Note: the PDK is modified. The flow below ran on ASAP7 with modified .lib files, in which the cells' delays, pin capacitances and power were randomly rescaled. The results are therefore not those of the original ASAP7. The other PDK files (.lef, .gds, wire RC) are unchanged.

**src/rtl/alu_share_arbiter.sv**
```systemverilog
`default_nettype none
// ============================================================================
// Module   : alu_share_arbiter
// Purpose  : Time-shares one external combinational ALU between N_REQ
//            requesters. Requests are granted round-robin, operands are
//            registered and driven to the ALU for one cycle, and the captured
//            result/zero flag is returned on a single tagged response channel.
//            One operation is in flight at a time.
// Ports    : clk, reset            - clock, synchronous active-high reset
//            req_valid/req_ready   - per-requester handshake (one-hot ready)
//            req_a/req_b/req_ctrl  - packed per-requester payload
//            alu_a/alu_b/alu_ctrl  - registered operands to the ALU
//            alu_result/alu_zero   - combinational ALU outputs
//            rsp_valid/rsp_ready   - response handshake
//            rsp_id/rsp_result/rsp_zero - response payload
// Revision : 1.0 - initial release
// ============================================================================
module alu_share_arbiter #(
    parameter int N_REQ  = 2,
    parameter int WIDTH  = 32,
    parameter int CTRL_W = 4,
    parameter int ID_W   = 1
) (
    input  logic                      clk,
    input  logic                      reset,
    input  logic [N_REQ-1:0]          req_valid,
    output logic [N_REQ-1:0]          req_ready,
    input  logic [N_REQ*WIDTH-1:0]    req_a,
    input  logic [N_REQ*WIDTH-1:0]    req_b,
    input  logic [N_REQ*CTRL_W-1:0]   req_ctrl,
    output logic [WIDTH-1:0]          alu_a,
    output logic [WIDTH-1:0]          alu_b,
    output logic [CTRL_W-1:0]         alu_ctrl,
    input  logic [WIDTH-1:0]          alu_result,
    input  logic                      alu_zero,
    output logic                      rsp_valid,
    input  logic                      rsp_ready,
    output logic [ID_W-1:0]           rsp_id,
    output logic [WIDTH-1:0]          rsp_result,
    output logic                      rsp_zero
);

    typedef enum logic [1:0] {
        IDLE = 2'd0,
        EXEC = 2'd1,
        RESP = 2'd2
    } state_t;

    localparam logic [ID_W-1:0] c_last_id = ID_W'(N_REQ - 1);

    state_t             r_state;
    state_t             w_state_nxt;
    logic [ID_W-1:0]    r_rr_ptr;
    logic [WIDTH-1:0]   r_a;
    logic [WIDTH-1:0]   r_b;
    logic [CTRL_W-1:0]  r_ctrl;
    logic [ID_W-1:0]    r_id;
    logic [WIDTH-1:0]   r_result;
    logic               r_zero;

    // Round-robin search done as two priority passes: the first valid index
    // at or above the pointer wins; otherwise the lowest valid index wraps in.
    logic               w_found_hi;
    logic               w_found;
    logic [ID_W-1:0]    w_win_hi;
    logic [ID_W-1:0]    w_win_lo;
    logic [ID_W-1:0]    w_winner;
    logic [ID_W-1:0]    w_rr_nxt;
    logic [WIDTH-1:0]   w_sel_a;
    logic [WIDTH-1:0]   w_sel_b;
    logic [CTRL_W-1:0]  w_sel_ctrl;
    logic               w_accept;

    always_comb begin
        w_found_hi = 1'b0;
        w_found    = 1'b0;
        w_win_hi   = '0;
        w_win_lo   = '0;
        for (int i = 0; i < N_REQ; i++) begin
            if (req_valid[i] && !w_found_hi && (ID_W'(i) >= r_rr_ptr)) begin
                w_found_hi = 1'b1;
                w_win_hi   = ID_W'(i);
            end
            if (req_valid[i] && !w_found) begin
                w_found  = 1'b1;
                w_win_lo = ID_W'(i);
            end
        end
        w_winner = w_found_hi ? w_win_hi : w_win_lo;
        w_rr_nxt = (w_winner == c_last_id) ? '0 : w_winner + ID_W'(1);
    end

    // Payload mux indexed by constant slices only.
    always_comb begin
        w_sel_a    = '0;
        w_sel_b    = '0;
        w_sel_ctrl = '0;
        for (int i = 0; i < N_REQ; i++) begin
            if (w_winner == ID_W'(i)) begin
                w_sel_a    = req_a[i*WIDTH +: WIDTH];
                w_sel_b    = req_b[i*WIDTH +: WIDTH];
                w_sel_ctrl = req_ctrl[i*CTRL_W +: CTRL_W];
            end
        end
    end

    // Next-state and handshake outputs.
    always_comb begin
        w_state_nxt = r_state;
        w_accept    = 1'b0;
        req_ready   = '0;
        rsp_valid   = 1'b0;
        case (r_state)
            IDLE: begin
                if (w_found) begin
                    w_accept    = 1'b1;
                    w_state_nxt = EXEC;
                    for (int i = 0; i < N_REQ; i++) begin
                        req_ready[i] = (w_winner == ID_W'(i));
                    end
                end
            end
            EXEC: begin
                w_state_nxt = RESP;
            end
            RESP: begin
                rsp_valid = 1'b1;
                if (rsp_ready) begin
                    w_state_nxt = IDLE;
                end
            end
            default: begin
                w_state_nxt = IDLE;
            end
        endcase
    end

    always_ff @(posedge clk) begin
        if (reset) begin
            r_state  <= IDLE;
            r_rr_ptr <= '0;
            r_a      <= '0;
            r_b      <= '0;
            r_ctrl   <= '0;
            r_id     <= '0;
            r_result <= '0;
            r_zero   <= 1'b0;
        end else begin
            r_state <= w_state_nxt;
            if (w_accept) begin
                r_a      <= w_sel_a;
                r_b      <= w_sel_b;
                r_ctrl   <= w_sel_ctrl;
                r_id     <= w_winner;
                r_rr_ptr <= w_rr_nxt;
            end
            // The ALU is combinational on the latched operands, so its output
            // is only meaningful (and only sampled) during EXEC.
            if (r_state == EXEC) begin
                r_result <= alu_result;
                r_zero   <= alu_zero;
            end
        end
    end

    assign alu_a      = r_a;
    assign alu_b      = r_b;
    assign alu_ctrl   = r_ctrl;
    assign rsp_id     = r_id;
    assign rsp_result = r_result;
    assign rsp_zero   = r_zero;

endmodule
`default_nettype wire
```
**config.mk**
```make
export PLATFORM = asap7
export DESIGN_NAME = alu_share_arbiter
export DESIGN_NICKNAME = d
export VERILOG_FILES = /design/src/rtl/alu_share_arbiter.sv
export SDC_FILE = /design/constraint.sdc
export NUM_CORES = 1
export LEC_CHECK = 0
export BUFFER_PORTS_ARGS = -buffer_cell BUFx4_ASAP7_75t_R
export CAP_MARGIN = 20
export CORE_AREA = 1.5 1.5 18.9 19.1
export CORNER = TC
export DETAILED_ROUTE_END_ITERATION = 10
export DIE_AREA = 0 0 20.4 20.6
export GPL_TIMING_DRIVEN = 0
export PLACE_DENSITY = 0.53
export SYNTH_ARGS = -nofsm -noshare
export SYNTH_HDL_FRONTEND = slang
export SYNTH_SLANG_ARGS = --single-unit
export TC_NLDM_LIB_FILES = /design/modified/asap7sc7p5t_AO_RVT_TT_nldm_211120.lib /design/modified/asap7sc7p5t_INVBUF_RVT_TT_nldm_220122.lib /design/modified/asap7sc7p5t_OA_RVT_TT_nldm_211120.lib /design/modified/asap7sc7p5t_SIMPLE_RVT_TT_nldm_211120.lib /design/modified/asap7sc7p5t_SEQ_RVT_TT_nldm_220123.lib
```
**constraint.sdc**
```tcl
# times in ps, capacitances in fF
create_clock -name clk -period 345 [get_ports clk]
set_input_delay 51.75 -clock clk [delete_from_list [all_inputs] [get_ports clk]]
set_output_delay 51.75 -clock clk [all_outputs]
set_load 0.5 [all_outputs]
```
**asap7_excerpts/config.mk**
```make
# From asap7/config.mk (excerpt)
# The design's config.mk overrides what is set with ?=.
export DONT_USE_CELLS          = *x1p*_ASAP7* *xp*_ASAP7*
export DONT_USE_CELLS          += SDF* ICG*
export IO_PLACER_H             ?= M4
export IO_PLACER_V             ?= M5
export PLACE_DENSITY ?= 0.60
export MIN_ROUTING_LAYER       ?= M2
export MIN_CLK_ROUTING_LAYER   ?= M4
export MAX_ROUTING_LAYER       ?= M7
```
**asap7_excerpts/tech.lef**
```lef
# From asap7/lef/asap7_tech_1x_201209.lef (excerpt)
LAYER M2
  TYPE ROUTING ;
  DIRECTION HORIZONTAL ;
  WIDTH 0.018 ;
  PITCH 0.045 0.036 ;
END M2
LAYER M3
  TYPE ROUTING ;
  DIRECTION VERTICAL ;
  PITCH 0.036 ;
  WIDTH 0.018 ;
END M3
LAYER M4
  TYPE ROUTING ;
  DIRECTION HORIZONTAL ;
  PITCH 0.048 ;
  WIDTH 0.024 ;
END M4
LAYER M5
  TYPE ROUTING ;
  DIRECTION VERTICAL ;
  PITCH 0.048 ;
  WIDTH 0.024 ;
END M5
LAYER M6
  TYPE ROUTING ;
  DIRECTION HORIZONTAL ;
  PITCH 0.064 ;
  WIDTH 0.032 ;
END M6
LAYER M7
  TYPE ROUTING ;
  DIRECTION VERTICAL ;
  PITCH 0.064 ;
  WIDTH 0.032 ;
  TYPE ROUTING ;
  DIRECTION VERTICAL ;
END M7
# From asap7/lef/asap7sc7p5t_28_R_1x_220121a.lef (excerpt)
SITE asap7sc7p5t
  CLASS CORE ;
  SIZE 0.054 BY 0.270 ;
END asap7sc7p5t
```
**asap7_excerpts/setRC.tcl**
```tcl
# From asap7/setRC.tcl (excerpt)
# kohm/um and fF/um, for estimates until the routed wires are extracted.
set_layer_rc -layer M2 -resistance 4.62311E-02 -capacitance 1.84542E-01
set_layer_rc -layer M3 -resistance 3.63251E-02 -capacitance 1.53955E-01
set_layer_rc -layer M4 -resistance 2.03083E-02 -capacitance 1.89434E-01
set_layer_rc -layer M5 -resistance 1.93005E-02 -capacitance 1.71593E-01
set_layer_rc -layer M6 -resistance 1.18619E-02 -capacitance 1.76146E-01
set_layer_rc -layer M7 -resistance 1.25311E-02 -capacitance 1.47030E-01
set_wire_rc -signal -resistance 3.23151E-02 -capacitance 1.73323E-01
set_wire_rc -clock -resistance 5.13971E-02 -capacitance 1.44549E-01
```
**asap7_excerpts/modified/cells.lib**
```liberty
/* modified .lib (not the original values) */
/* Excerpt of the modified library that the flow read. Cells: for some kinds of gate, the type with
   the most instances after synthesis of the first run. It also covers part of the worst setup path
   after layout of the first run. Delay tables are given for some arcs of that path, cut to the rows
   and columns near its slews and loads. Where several tables fit an arc's edges, the slowest sets
   its delay; tables that set no delay on this path are left out. Further tables are examples, with
   their first few index points only. All files have the units and conditions of the first. Other
   cells, attributes and tables are omitted. */
/* /design/modified/asap7sc7p5t_INVBUF_RVT_TT_nldm_220122.lib (modified) */
library (asap7sc7p5t_INVBUF_RVT_TT_nldm_211120) {
  delay_model : table_lookup;
  capacitive_load_unit (1,ff);
  leakage_power_unit : "1pW";
  time_unit : "1ps";
  voltage_unit : "1V";
  nom_voltage : 0.7;
  lu_table_template (delay_template_7x7_x1) {
    variable_1 : input_net_transition;
    variable_2 : total_output_net_capacitance;
  }
  cell (BUFx12f_ASAP7_75t_R) {
    area : 0.26244;
    pin (Y) {
      direction : output;
      function : "A";
      timing () {
        related_pin : "A";
        timing_sense : positive_unate;
        timing_type : combinational;
        cell_rise (delay_template_7x7_x1) {
          index_1 ("10, 20, 40");
          index_2 ("5.76, 11.52");
          values ( \
            "26.4592, 30.4933", \
            "31.5026, 35.5175", \
            "39.0967, 43.2157" \
          );
        }
      }
    }
    pin (A) {
      direction : input;
      capacitance : 2.01488;
    }
  }
  cell (BUFx2_ASAP7_75t_R) {
    area : 0.0729;
    leakage_power () {
      value : 181.447;
    }
    pin (Y) {
      direction : output;
      function : "A";
    }
    pin (A) {
      direction : input;
      capacitance : 0.45948;
    }
  }
  cell (BUFx6f_ASAP7_75t_R) {
    area : 0.1458;
    pin (Y) {
      direction : output;
      function : "A";
      timing () {
        related_pin : "A";
        timing_sense : positive_unate;
        timing_type : combinational;
        cell_rise (delay_template_7x7_x1) {
          index_1 ("10, 20, 40, 80");
          index_2 ("2.88, 5.76, 11.52");
          values ( \
            "25.615, 29.3848, 36.0282", \
            "30.7718, 34.5262, 41.142", \
            "38.5481, 42.4175, 49.106", \
            "49.1514, 53.2024, 60.0073" \
          );
        }
      }
    }
    pin (A) {
      direction : input;
      capacitance : 1.03447;
    }
  }
  cell (INVx1_ASAP7_75t_R) {
    area : 0.04374;
    leakage_power () {
      value : 66.5064;
    }
    pin (Y) {
      direction : output;
      function : "!A";
      timing () {
        related_pin : "A";
        timing_sense : negative_unate;
        timing_type : combinational;
        cell_rise (delay_template_7x7_x1) {
          index_1 ("5, 10");
          index_2 ("0.72, 1.44, 2.88");
          values ( \
            "8.28858, 11.8095, 18.6906", \
            "10.4392, 13.9391, 20.7755" \
          );
        }
      }
    }
    pin (A) {
      direction : input;
      capacitance : 0.539337;
    }
  }
}
/* /design/modified/asap7sc7p5t_OA_RVT_TT_nldm_211120.lib (modified) */
library (asap7sc7p5t_OA_RVT_TT_nldm_211120) {
  lu_table_template (delay_template_7x7_x1) {
    variable_1 : input_net_transition;
    variable_2 : total_output_net_capacitance;
  }
  power_lut_template (power_template_7x7_x1) {
    variable_1 : input_transition_time;
    variable_2 : total_output_net_capacitance;
  }
  cell (OA211x2_ASAP7_75t_R) {
    area : 0.11664;
    leakage_power () {
      value : 288.372;
    }
    pin (Y) {
      direction : output;
      function : "(A1 * B * C) + (A2 * B * C)";
      internal_power () {
        related_pin : "C";
        when : "(!A1 * A2 * B)";
        rise_power (power_template_7x7_x1) {
          index_1 ("5, 10, 20");
          index_2 ("1.44, 2.88");
          values ( \
            "0.114944, 0.11872", \
            "0.11374, 0.117601", \
            "0.112883, 0.116447" \
          );
        }
      }
    }
    pin (A1) {
      direction : input;
      capacitance : 0.571068;
    }
    pin (A2) {
      direction : input;
      capacitance : 0.604782;
    }
    pin (B) {
      direction : input;
      capacitance : 0.46076;
    }
    pin (C) {
      direction : input;
      capacitance : 0.473211;
    }
  }
  cell (OA21x2_ASAP7_75t_R) {
    area : 0.10206;
    pin (Y) {
      direction : output;
      function : "(A1 * B) + (A2 * B)";
      timing () {
        related_pin : "B";
        timing_sense : positive_unate;
        timing_type : combinational;
        when : "(A1 * !A2)";
        cell_rise (delay_template_7x7_x1) {
          index_1 ("5, 10, 20");
          index_2 ("1.44, 2.88");
          values ( \
            "27.6769, 32.3475", \
            "29.1384, 33.8069", \
            "32.0451, 36.7062" \
          );
        }
      }
    }
    pin (A1) {
      direction : input;
      capacitance : 0.64898;
    }
    pin (A2) {
      direction : input;
      capacitance : 0.684322;
    }
    pin (B) {
      direction : input;
      capacitance : 0.670005;
    }
  }
}
/* /design/modified/asap7sc7p5t_SIMPLE_RVT_TT_nldm_211120.lib (modified) */
library (asap7sc7p5t_SIMPLE_RVT_TT_nldm_211120) {
  lu_table_template (delay_template_7x7_x1) {
    variable_1 : input_net_transition;
    variable_2 : total_output_net_capacitance;
  }
  power_lut_template (power_template_7x7_x1) {
    variable_1 : input_transition_time;
    variable_2 : total_output_net_capacitance;
  }
  cell (AND3x4_ASAP7_75t_R) {
    area : 0.20412;
    pin (Y) {
      direction : output;
      function : "(A * B * C)";
      timing () {
        related_pin : "B";
        timing_sense : positive_unate;
        timing_type : combinational;
        cell_rise (delay_template_7x7_x1) {
          index_1 ("20, 40");
          index_2 ("2.88, 5.76");
          values ( \
            "37.911, 43.0509", \
            "43.2971, 48.4562" \
          );
        }
      }
    }
    pin (A) {
      direction : input;
      capacitance : 0.975013;
    }
    pin (B) {
      direction : input;
      capacitance : 0.933786;
    }
    pin (C) {
      direction : input;
      capacitance : 0.965095;
    }
  }
  cell (AND5x1_ASAP7_75t_R) {
    area : 0.11664;
    leakage_power () {
      value : 179.325;
    }
    pin (Y) {
      direction : output;
      function : "(A * B * C * D * E)";
      internal_power () {
        related_pin : "E";
        rise_power (power_template_7x7_x1) {
          index_1 ("5, 10, 20");
          index_2 ("5.76, 11.52");
          values ( \
            "0.0913548, 0.0935605", \
            "0.0899842, 0.0922056", \
            "0.0878401, 0.090184" \
          );
        }
      }
    }
    pin (A) {
      direction : input;
      capacitance : 0.505145;
    }
    pin (B) {
      direction : input;
      capacitance : 0.458309;
    }
    pin (C) {
      direction : input;
      capacitance : 0.457399;
    }
    pin (D) {
      direction : input;
      capacitance : 0.45881;
    }
    pin (E) {
      direction : input;
      capacitance : 0.494924;
    }
  }
  cell (NAND2x2_ASAP7_75t_R) {
    area : 0.1458;
    leakage_power () {
      value : 363.117;
    }
    pin (Y) {
      direction : output;
      function : "(!A) + (!B)";
      timing () {
        related_pin : "A";
        timing_sense : negative_unate;
        timing_type : combinational;
        cell_rise (delay_template_7x7_x1) {
          index_1 ("5, 10");
          index_2 ("1.44, 2.88");
          values ( \
            "12.4727, 16.1464", \
            "14.5218, 18.1454" \
          );
        }
      }
    }
    pin (A) {
      direction : input;
      capacitance : 2.01815;
    }
    pin (B) {
      direction : input;
      capacitance : 2.1415;
    }
  }
  cell (NOR2x1_ASAP7_75t_R) {
    area : 0.08748;
    leakage_power () {
      value : 105.04;
    }
    pin (Y) {
      direction : output;
      function : "(!A * !B)";
      timing () {
        related_pin : "A";
        timing_sense : negative_unate;
        timing_type : combinational;
        cell_rise (delay_template_7x7_x1) {
          index_1 ("5, 10, 20");
          index_2 ("0.72, 1.44, 2.88");
          values ( \
            "14.8139, 19.2921, 28.1142", \
            "17.2138, 21.7274, 30.5953", \
            "21.0243, 26.0467, 34.9623" \
          );
        }
      }
    }
    pin (A) {
      direction : input;
      capacitance : 0.89121;
    }
    pin (B) {
      direction : input;
      capacitance : 0.90529;
    }
  }
  cell (OR3x1_ASAP7_75t_R) {
    area : 0.08748;
    leakage_power () {
      value : 172.876;
    }
    pin (Y) {
      direction : output;
      function : "(A) + (B) + (C)";
      timing () {
        related_pin : "A";
        timing_sense : positive_unate;
        timing_type : combinational;
        cell_rise (delay_template_7x7_x1) {
          index_1 ("5, 10");
          index_2 ("0.72, 1.44, 2.88");
          values ( \
            "14.103, 17.3469, 23.5115", \
            "15.8792, 19.117, 25.2914" \
          );
        }
      }
    }
    pin (A) {
      direction : input;
      capacitance : 0.485037;
    }
    pin (B) {
      direction : input;
      capacitance : 0.453511;
    }
    pin (C) {
      direction : input;
      capacitance : 0.453745;
    }
  }
}
/* /design/modified/asap7sc7p5t_SEQ_RVT_TT_nldm_220123.lib (modified) */
library (asap7sc7p5t_SEQ_RVT_TT_nldm_220123) {
  lu_table_template (delay_template_7x7) {
    variable_1 : input_net_transition;
    variable_2 : total_output_net_capacitance;
  }
  power_lut_template (passive_power_template_7x1) {
    variable_1 : input_transition_time;
  }
  cell (DFFHQNx1_ASAP7_75t_R) {
    area : 0.2916;
    leakage_power () {
      value : 452.582;
    }
    pin (QN) {
      direction : output;
      function : "IQN";
      timing () {
        related_pin : "CLK";
        timing_sense : non_unate;
        timing_type : rising_edge;
        cell_rise (delay_template_7x7) {
          index_1 ("40, 80");
          index_2 ("0.72, 1.44");
          values ( \
            "83.6148, 90.7425", \
            "94.4874, 101.587" \
          );
        }
      }
    }
    pin (CLK) {
      direction : input;
      capacitance : 0.370294;
      internal_power () {
        when : "(!D * !QN)";
        fall_power (passive_power_template_7x1) {
          index_1 ("5, 10, 20");
          values ( \
            "0.550884, 0.547589, 0.541926" \
          );
        }
      }
    }
    pin (D) {
      direction : input;
      capacitance : 0.435881;
    }
    ff (IQN,IQNN) {
      clocked_on : "CLK";
      next_state : "!D";
    }
  }
}
```
The following results are with the modified .lib, not the original.
**Cells and area after synthesis of the first run, for the excerpt's cell types**

Instances and area:

| library cell | count | area of all instances (sq um) |
|---|---|---|
| DFFHQNx1 | 105 | 30.618 |
| INVx1 | 104 | 4.549 |
| OA211x2 | 102 | 11.897 |
| AND5x1 | 68 | 7.932 |
| BUFx2 | 61 | 4.447 |
| NOR2x1 | 57 | 4.986 |
| OR3x1 | 33 | 2.887 |
| BUFx12f | 8 | 2.100 |
| BUFx6f | 5 | 0.729 |
| OA21x2 | 4 | 0.408 |
| AND3x4 | 1 | 0.204 |
| NAND2x2 | 1 | 0.146 |
| other types (9) | 96 | 18.138 |
| all cells | 645 | 89.040 |

**Slew, load and delay along the final worst setup path of the first run**

With extracted wires. A load is pins plus wire; the timer also models wire resistance, so a delay can differ from the table's value at that load.

- Path type: reg2out
- Clock arrival at the launching flip-flop: 109.1 ps

Arc by arc:

| library cell | arc | edges | wire delay to the input (ps) | input slew (ps) | load (fF) | arc delay (ps) |
|---|---|---|---|---|---|---|
| DFFHQNx1 | CLK -> QN | rise -> rise | 0.0 | 47.7 | 1.05 | 88.9 |
| BUFx6f | A -> Y | rise -> rise | 0.0 | 30.2 | 8.22 | 40.7 |
| AND3x4 | B -> Y | rise -> rise | 2.6 | 28.3 | 4.24 | 42.2 |
| BUFx12f | A -> Y | rise -> rise | 1.0 | 22.4 | 2.33 | 30.0 |
| OA21x2 | B -> Y | rise -> rise | 0.4 | 10.8 | 1.72 | 30.2 |
| BUFx6f | A -> Y | rise -> rise | 0.1 | 18.6 | 1.17 | 27.8 |

- Arrival time: 373.3 ps
- Data required time: 293.2 ps
- Setup slack: -80.1 ps

The following results are with the modified .lib, not the original.
==> flow_summary_export.csv, run 1 <==
group,metric,value,unit
placement,dp_slack,-26.9,ps
critical_path,start_kind,"flop",
critical_path,rrSetupSlack,-46,ps
synthesis,syn-num-nets,819,
critical_path,r2r_start,"r_rr_ptr",
timing,grt_setup_unrepaired,"true",
detailed_routing,via_per_inst,6.74,
power,internal_power,587,µW
timing,holdWs,6.21,ps
floorplanning,dieArea,420,µm²
critical_path,crit_start,"r_state[1]",
timing,fin_skew,6.71,ps
synthesis,ys_top_cells_by_area,"DFFHQNx1 (34%), OA31x2 (17%), OA211x2 (13%)",
clock_network,cts_tree,"built",
placement,place_congestion,0.550,
timing,clock.fmax,2.35,GHz
detailed_routing,routed-wl-m3,1280,µm
timing,layout_setup_ws,-80.1,ps
synthesis,synthCells,645,
power,p_leak,206,nW
placement,port_buffers,277,
critical_path,arrival,373,ps
synthesis,synth_cell_types,21,
global_route,grt_use_total,8.51,%
run_status,violations,"setup timing",
detailed_routing,drt_iter0_markers,134,
synthesis,synth_top_area_share,34.4,%
hold_path,worstHoldPathType,"input port to flop",
run_status,status,"complete, but fails checks",
flow_run,max_cap_violations,0,
detailed_routing,vias,7740,
detailed_routing,drtPass1Iterations,3,
floorplanning,io_pins,279,
floorplanning,die_width,20.4,µm
floorplanning,rows,64,
floorplanning,die_h,20.6,µm
hold_path,worstHoldStart,"req_b[59]",
critical_path,crit_fanout,8,
clock_network,path_clk_slew,48,ps
synthesis,syn_area,89.0,µm²
global_route,grt_max_degree,21,
floorplanning,core,300,µm²
detailed_routing,wl_m4,392,µm
timing,period_minus_slack,425,ps
timing,relSlewSlack,76.8,%
power,p_sw,316,µW
clock_network,clk_path_buf_depth,2,
finish,nNetsFinal,1190,
timing,fin_crit_sh,123,%
placement,hpwl,2280,µm
power,netSwitchingFraction,35.0,%
detailed_routing,wire_per_inst,2.65,µm
power,peakVddDrop,0.00147,V
finish,drive_gt1_share,69.2,%
power,p_per_area,6640,nW/µm²
synthesis,ys_warn_count,1,
power,p_total,904,µW
timing,setup_tns,-3037,ps
synthesis,yosysSeqAreaShare,34.4,%
power,clockPowerShare,18.2,%
clock_network,cts_inserted_buffers,9,
synthesis,syn_area_per_cell,0.138,µm²
finish,synthToLayoutAreaGrowth,52.8,%
synthesis,synth-seq-cells,105,
power,combPwrFrac,35.7,%
finish,n_antenna_cell,0,
timing,tightest_slew,74.3,ps
detailed_routing,drt-m2-wl,1180,µm
detailed_routing,drc,0,
synthesis,yosysTopAreaCell,"DFFHQNx1",
global_route,grt_pass1_vias,7269,
timing,final_max_slew_viol_count,0,
floorplanning,start_util,29.6,%
critical_path,worstSetupEndpointType,"primary output",
clock_network,clock_sinks,105,
critical_path,critPathKind,"flop to primary output",
timing,final_hold_viol_count,0,
power,seq_power_share,46.1,%
clock_network,htreeDepth,3,
global_route,grt_first_pass_wirelength,4380,µm
clock_network,clk_latency,109,ps
detailed_routing,final_antenna_net_count,0,
timing,setup_viol,73,
detailed_routing,routed_wl,3040,µm
clock_network,clock-root-buffer,"BUFx4",
global_route,gr-total-overflow,0,
critical_path,worstPathRequired,293,ps
## what timing repair did
item / 4_1_cts / 5_1_grt
cloned: 9 / 0
hold buffers: 14 / 41
endpoints found under the hold margin: 14 / 41
endpoints found under the setup margin: 100 / 104
resized for setup: 105 / 21
setup buffers: 18 / 2
pin swaps: 3 / 1
## power groups by stage
stage	Sequential (mW)	Clock (mW)	Combinational, mW
after floorplan	0.425	0	0.171
after global placement	0.427	0	0.276
after detailed placement	0.427	0	0.276
after CTS	0.416	0.170	0.318
after global routing	0.419	0.179	0.342
final	0.416	0.165	0.323
## layout make-up
type	count	area, µm²
plain buffers	82	9.07
clock buffers	9	0.919
clock inverters	7	1.21
fillers	1525	164
inverters	106	4.69
multi-input cells	352	49.0
flip-flops and latches	105	30.6
well taps	128	3.73
repair buffers	360	36.8
## Yosys cell counts, drive strengths merged
cell and number:
BUF 82, OA31 68, AND4 1, NAND2 1, OA21 4, AND5 68
OA211 102, INV 106, AND2 2, DFFHQN 105, OR3 33, NOR2 71
AND3 2
## layer usage
metal | GRT usage [%] | share of wire (%) | vias to the layer above
M1 | - | - | 3077
M2 | 17.9 | 39 | 3998
M3 | 15.1 | 42 | 495
M4 | 5.77 | 13 | 170
M5 | 3.37 | 6.3 | 0
M6 | 0 | 0 | 0
M7 | 0 | 0 | -
## sequential cells by signal, indices dropped and copies added (netlist names)
register	cells
r_state	2
alu_ctrl	4
r_rr_ptr	1
rsp_result	32
alu_a	32
rsp_id	1
alu_b	32
rsp_zero	1
## path summary, 6_finish.rpt
| check | depth (start not counted) | endpoint |
|---|---|---|
| hold / removal | 3 | alu_b[27] |
| setup reg to reg | 7 | alu_b[4] |
| setup / recovery | 5 | req_ready[0] |
| hold reg to reg | 2 | rsp_result[3] |
## cell usage in the layout, fill, tap and decap left out
cell type and n:
BUFx2 107, NAND2x2 1, BUFx12f 22, BUFx6f 15, INVx4 1, OR3x1 33
AND4x1 1, INVx3 3, INVx5 2, AND3x1 1, AND3x4 1, OA211x2 102
CKINVDCx6p67 2, OA31x2 68, AND2x2 1, INVx1 104, BUFx4f 1, NOR2x1 2
NOR2x2 69, DFFHQNx1 105, BUFx3 23, AND5x1 68, BUFx4 283, AND2x4 1
INVx8 1, OA21x2 4
## cell families after synthesis
| logic type | Yosys count | share of synthesized area [%] |
|---|---|---|
| buffers and inverters | 188 | 14.2 |
| AND/OR/NAND/NOR | 178 | 20.8 |
| flip-flops | 105 | 34.4 |
| AO/OA/AOI/OAI | 174 | 30.5 |
## per-stage QoR
step | instances | util [%] | instance area [µm²]
final | 1149 | 45.3 | 136
after global routing | 1149 | 45.3 | 136
after CTS | 1107 | 43.9 | 132
after detailed placement | 1050 | 40.3 | 121
after global placement | 1050 | 40.3 | 121
after floorplan | 645 | - | 89.0
## worst max-delay path, cell delays in order (launching register included)
cell,delay (ps)
DFFHQNx1,89
BUFx6f,41
AND3x4,42
BUFx12f,30
OA21x2,30
BUFx6f,28
Note: power is estimated with default switching activity, not from simulation.
==> inputs of run 2 (changes only) <==
Clock period 345 ps to 430 ps, I/O delays scaled along.
The following results are with the modified .lib, not the original.
==> run 2 against run 1 <==
  * The run now ends clean
  * Worst setup slack better by 93 ps
  * Register-to-register slack improved by 67 ps
  * Via count down 2.8%
  * Highest routed layer unchanged
==> flow_summary_export.csv, run 2 (synthesized netlist as in run 1, its figures left out) <==
group,metric,value,unit
run_status,status,"finished, final reports clean",
timing,tightest_slew,82.5,ps
timing,fin_skew,6.90,ps
clock_network,clk_latency,109,ps
floorplanning,die_h,20.6,µm
floorplanning,core,300,µm²
global_route,use_m3,14.5,%
finish,fin_area,125,µm²
clock_network,ctsHoldBuffers,0,
placement,hpwl,2280,µm
flow_run,max_cap_violations,0,
clock_network,clk_path_buf_depth,2,
timing,holdWs,10.2,ps
global_route,gr-total-overflow,0,
floorplanning,io_pins,279,
hold_path,worstHoldPathType,"input port to flop",
detailed_routing,via_per_inst,6.98,
detailed_routing,drt_iter0_markers,135,
global_route,grt_use_total,8.34,%
placement,port_buffers,277,
critical_path,r2r_start,"r_state[1]",
finish,multi_input_area,45.8,µm²
finish,fillCellCount,1533,
power,p_total,688,µW
timing,clock.fmax,2.40,GHz
hold_path,worstHoldStart,"rsp_ready",
finish,n_antenna_cell,0,
critical_path,critPathKind,"flop to primary output",
finish,drive_gt1_share,61.2,%
critical_path,crit_fanout,8,
critical_path,crit_start,"r_state[1]",
floorplanning,rows,64,
finish,final_common_cell,"BUFx4",
floorplanning,start_util,29.6,%
floorplanning,die_width,20.4,µm
power,p_per_area,5490,nW/µm²
clock_network,cts_tree,"built",
detailed_routing,final_antenna_net_count,0,
finish,fin_util,41.7,%
placement,place_congestion,0.550,
placement,dp.cells,1050,
timing,relSlewSlack,74.2,%
timing,fin_crit_sh,97.0,%
global_route,grt_max_degree,21,
detailed_routing,drtPass1Iterations,4,
critical_path,worstSetupEndpointType,"primary output",
finish,synthToLayoutAreaGrowth,40.7,%
detailed_routing,drc,0,
clock_network,clock_sinks,105,
timing,grt_setup_unrepaired,"true",
detailed_routing,wire_per_inst,2.78,µm
global_route,grt_use_m4,5.84,%
clock_network,clock-root-buffer,"BUFx4",
power,peakVddDrop,0.00114,V
finish,nNetsFinal,1119,
clock_network,cts_inserted_buffers,9,
global_route,grt_first_pass_wirelength,4280,µm
power,p_leak,190,nW
floorplanning,dieArea,420,µm²
detailed_routing,vias,7525,
global_route,top_usage_layer,"M2",
placement,placement.cell_area,121,µm²
timing,final_hold_viol_count,0,
finish,layout_common_cells,"BUFx4 (283), DFFHQNx1 (105), INVx1 (104), OA211x2 (102)",
clock_network,path_clk_slew,48,ps
timing,period_minus_slack,417,ps
detailed_routing,routed_wl,3000,µm
critical_path,worstPathRequired,366,ps
finish,seq_area,30.6,µm²
global_route,grt_util_m2,17.5,%
global_route,grt_pass1_vias,7074,
finish,final_cells,1078,
critical_path,arrival,353,ps
critical_path,start_kind,"flop",
timing,setup_viol,0,
timing,final_max_slew_viol_count,0,
clock_network,htreeDepth,3,
==> run 2: changes by cell type in the layout (fill, tap and decap cells not counted), moves of 2 or more <==
cell,change
BUFx6f,-6
BUFx3,-6
BUFx4f,+2
NOR2x2,-55
BUFx2,-51
BUFx12f,-10
NOR2x1,+55
==> run 2: layout make-up <==
type,instances,area share [%]
plain buffers,79,6.80
inverters,106,3.74
well taps,128,2.98
clock inverters,7,0.966
multi-input cells,352,36.5
flip-flops and latches,105,24.4
repair buffers,292,23.8
clock buffers,9,0.733
==> run 2: worst max-delay path: stages (launching register included) <==
cell and delay [ps]:
DFFHQNx1 89, BUFx6f 42, BUFx12f 33, AND4x1 45, BUFx6f 34
==> run 2: worst paths after layout <==
check,to,slack (ps),depth (start not counted)
min reg2reg,rsp_result[3],104,2
max,req_ready[1],13,4
max reg2reg,alu_b[9],21,7
min,r_state[1],10,4
==> run 2: timing repair <==
item                                   4_1_cts  5_1_grt
cloned                                       0        0
pin swaps                                    2        2
setup endpoints to repair                    3       13
endpoints found under the hold margin        0        0
setup buffers                               13        2
resized for setup                           15        6
==> run 2: stage by stage <==
stage	setup WS [ps]	setup TNS, ps
finish	12.7	0
global route	-4.43	-8.84
CTS	2.09	0
detailed placement	53.4	0
global placement	53.6	0
floorplan	99.5	0
==> run 2: metal layers <==
layer / up-vias / wire, µm
M3: 523 / 1230
M6: 0 / 0
M2: 3902 / 1140
M5: 0 / 197
M4: 165 / 427
M1: 2935 / -
M7: - / 0
==> run 2: power breakdown <==
part           switching, mW  total, mW  internal [mW]
Clock                  0.101      0.132         0.0305
Combinational          0.118      0.226          0.109
Sequential            0.0151      0.329          0.314
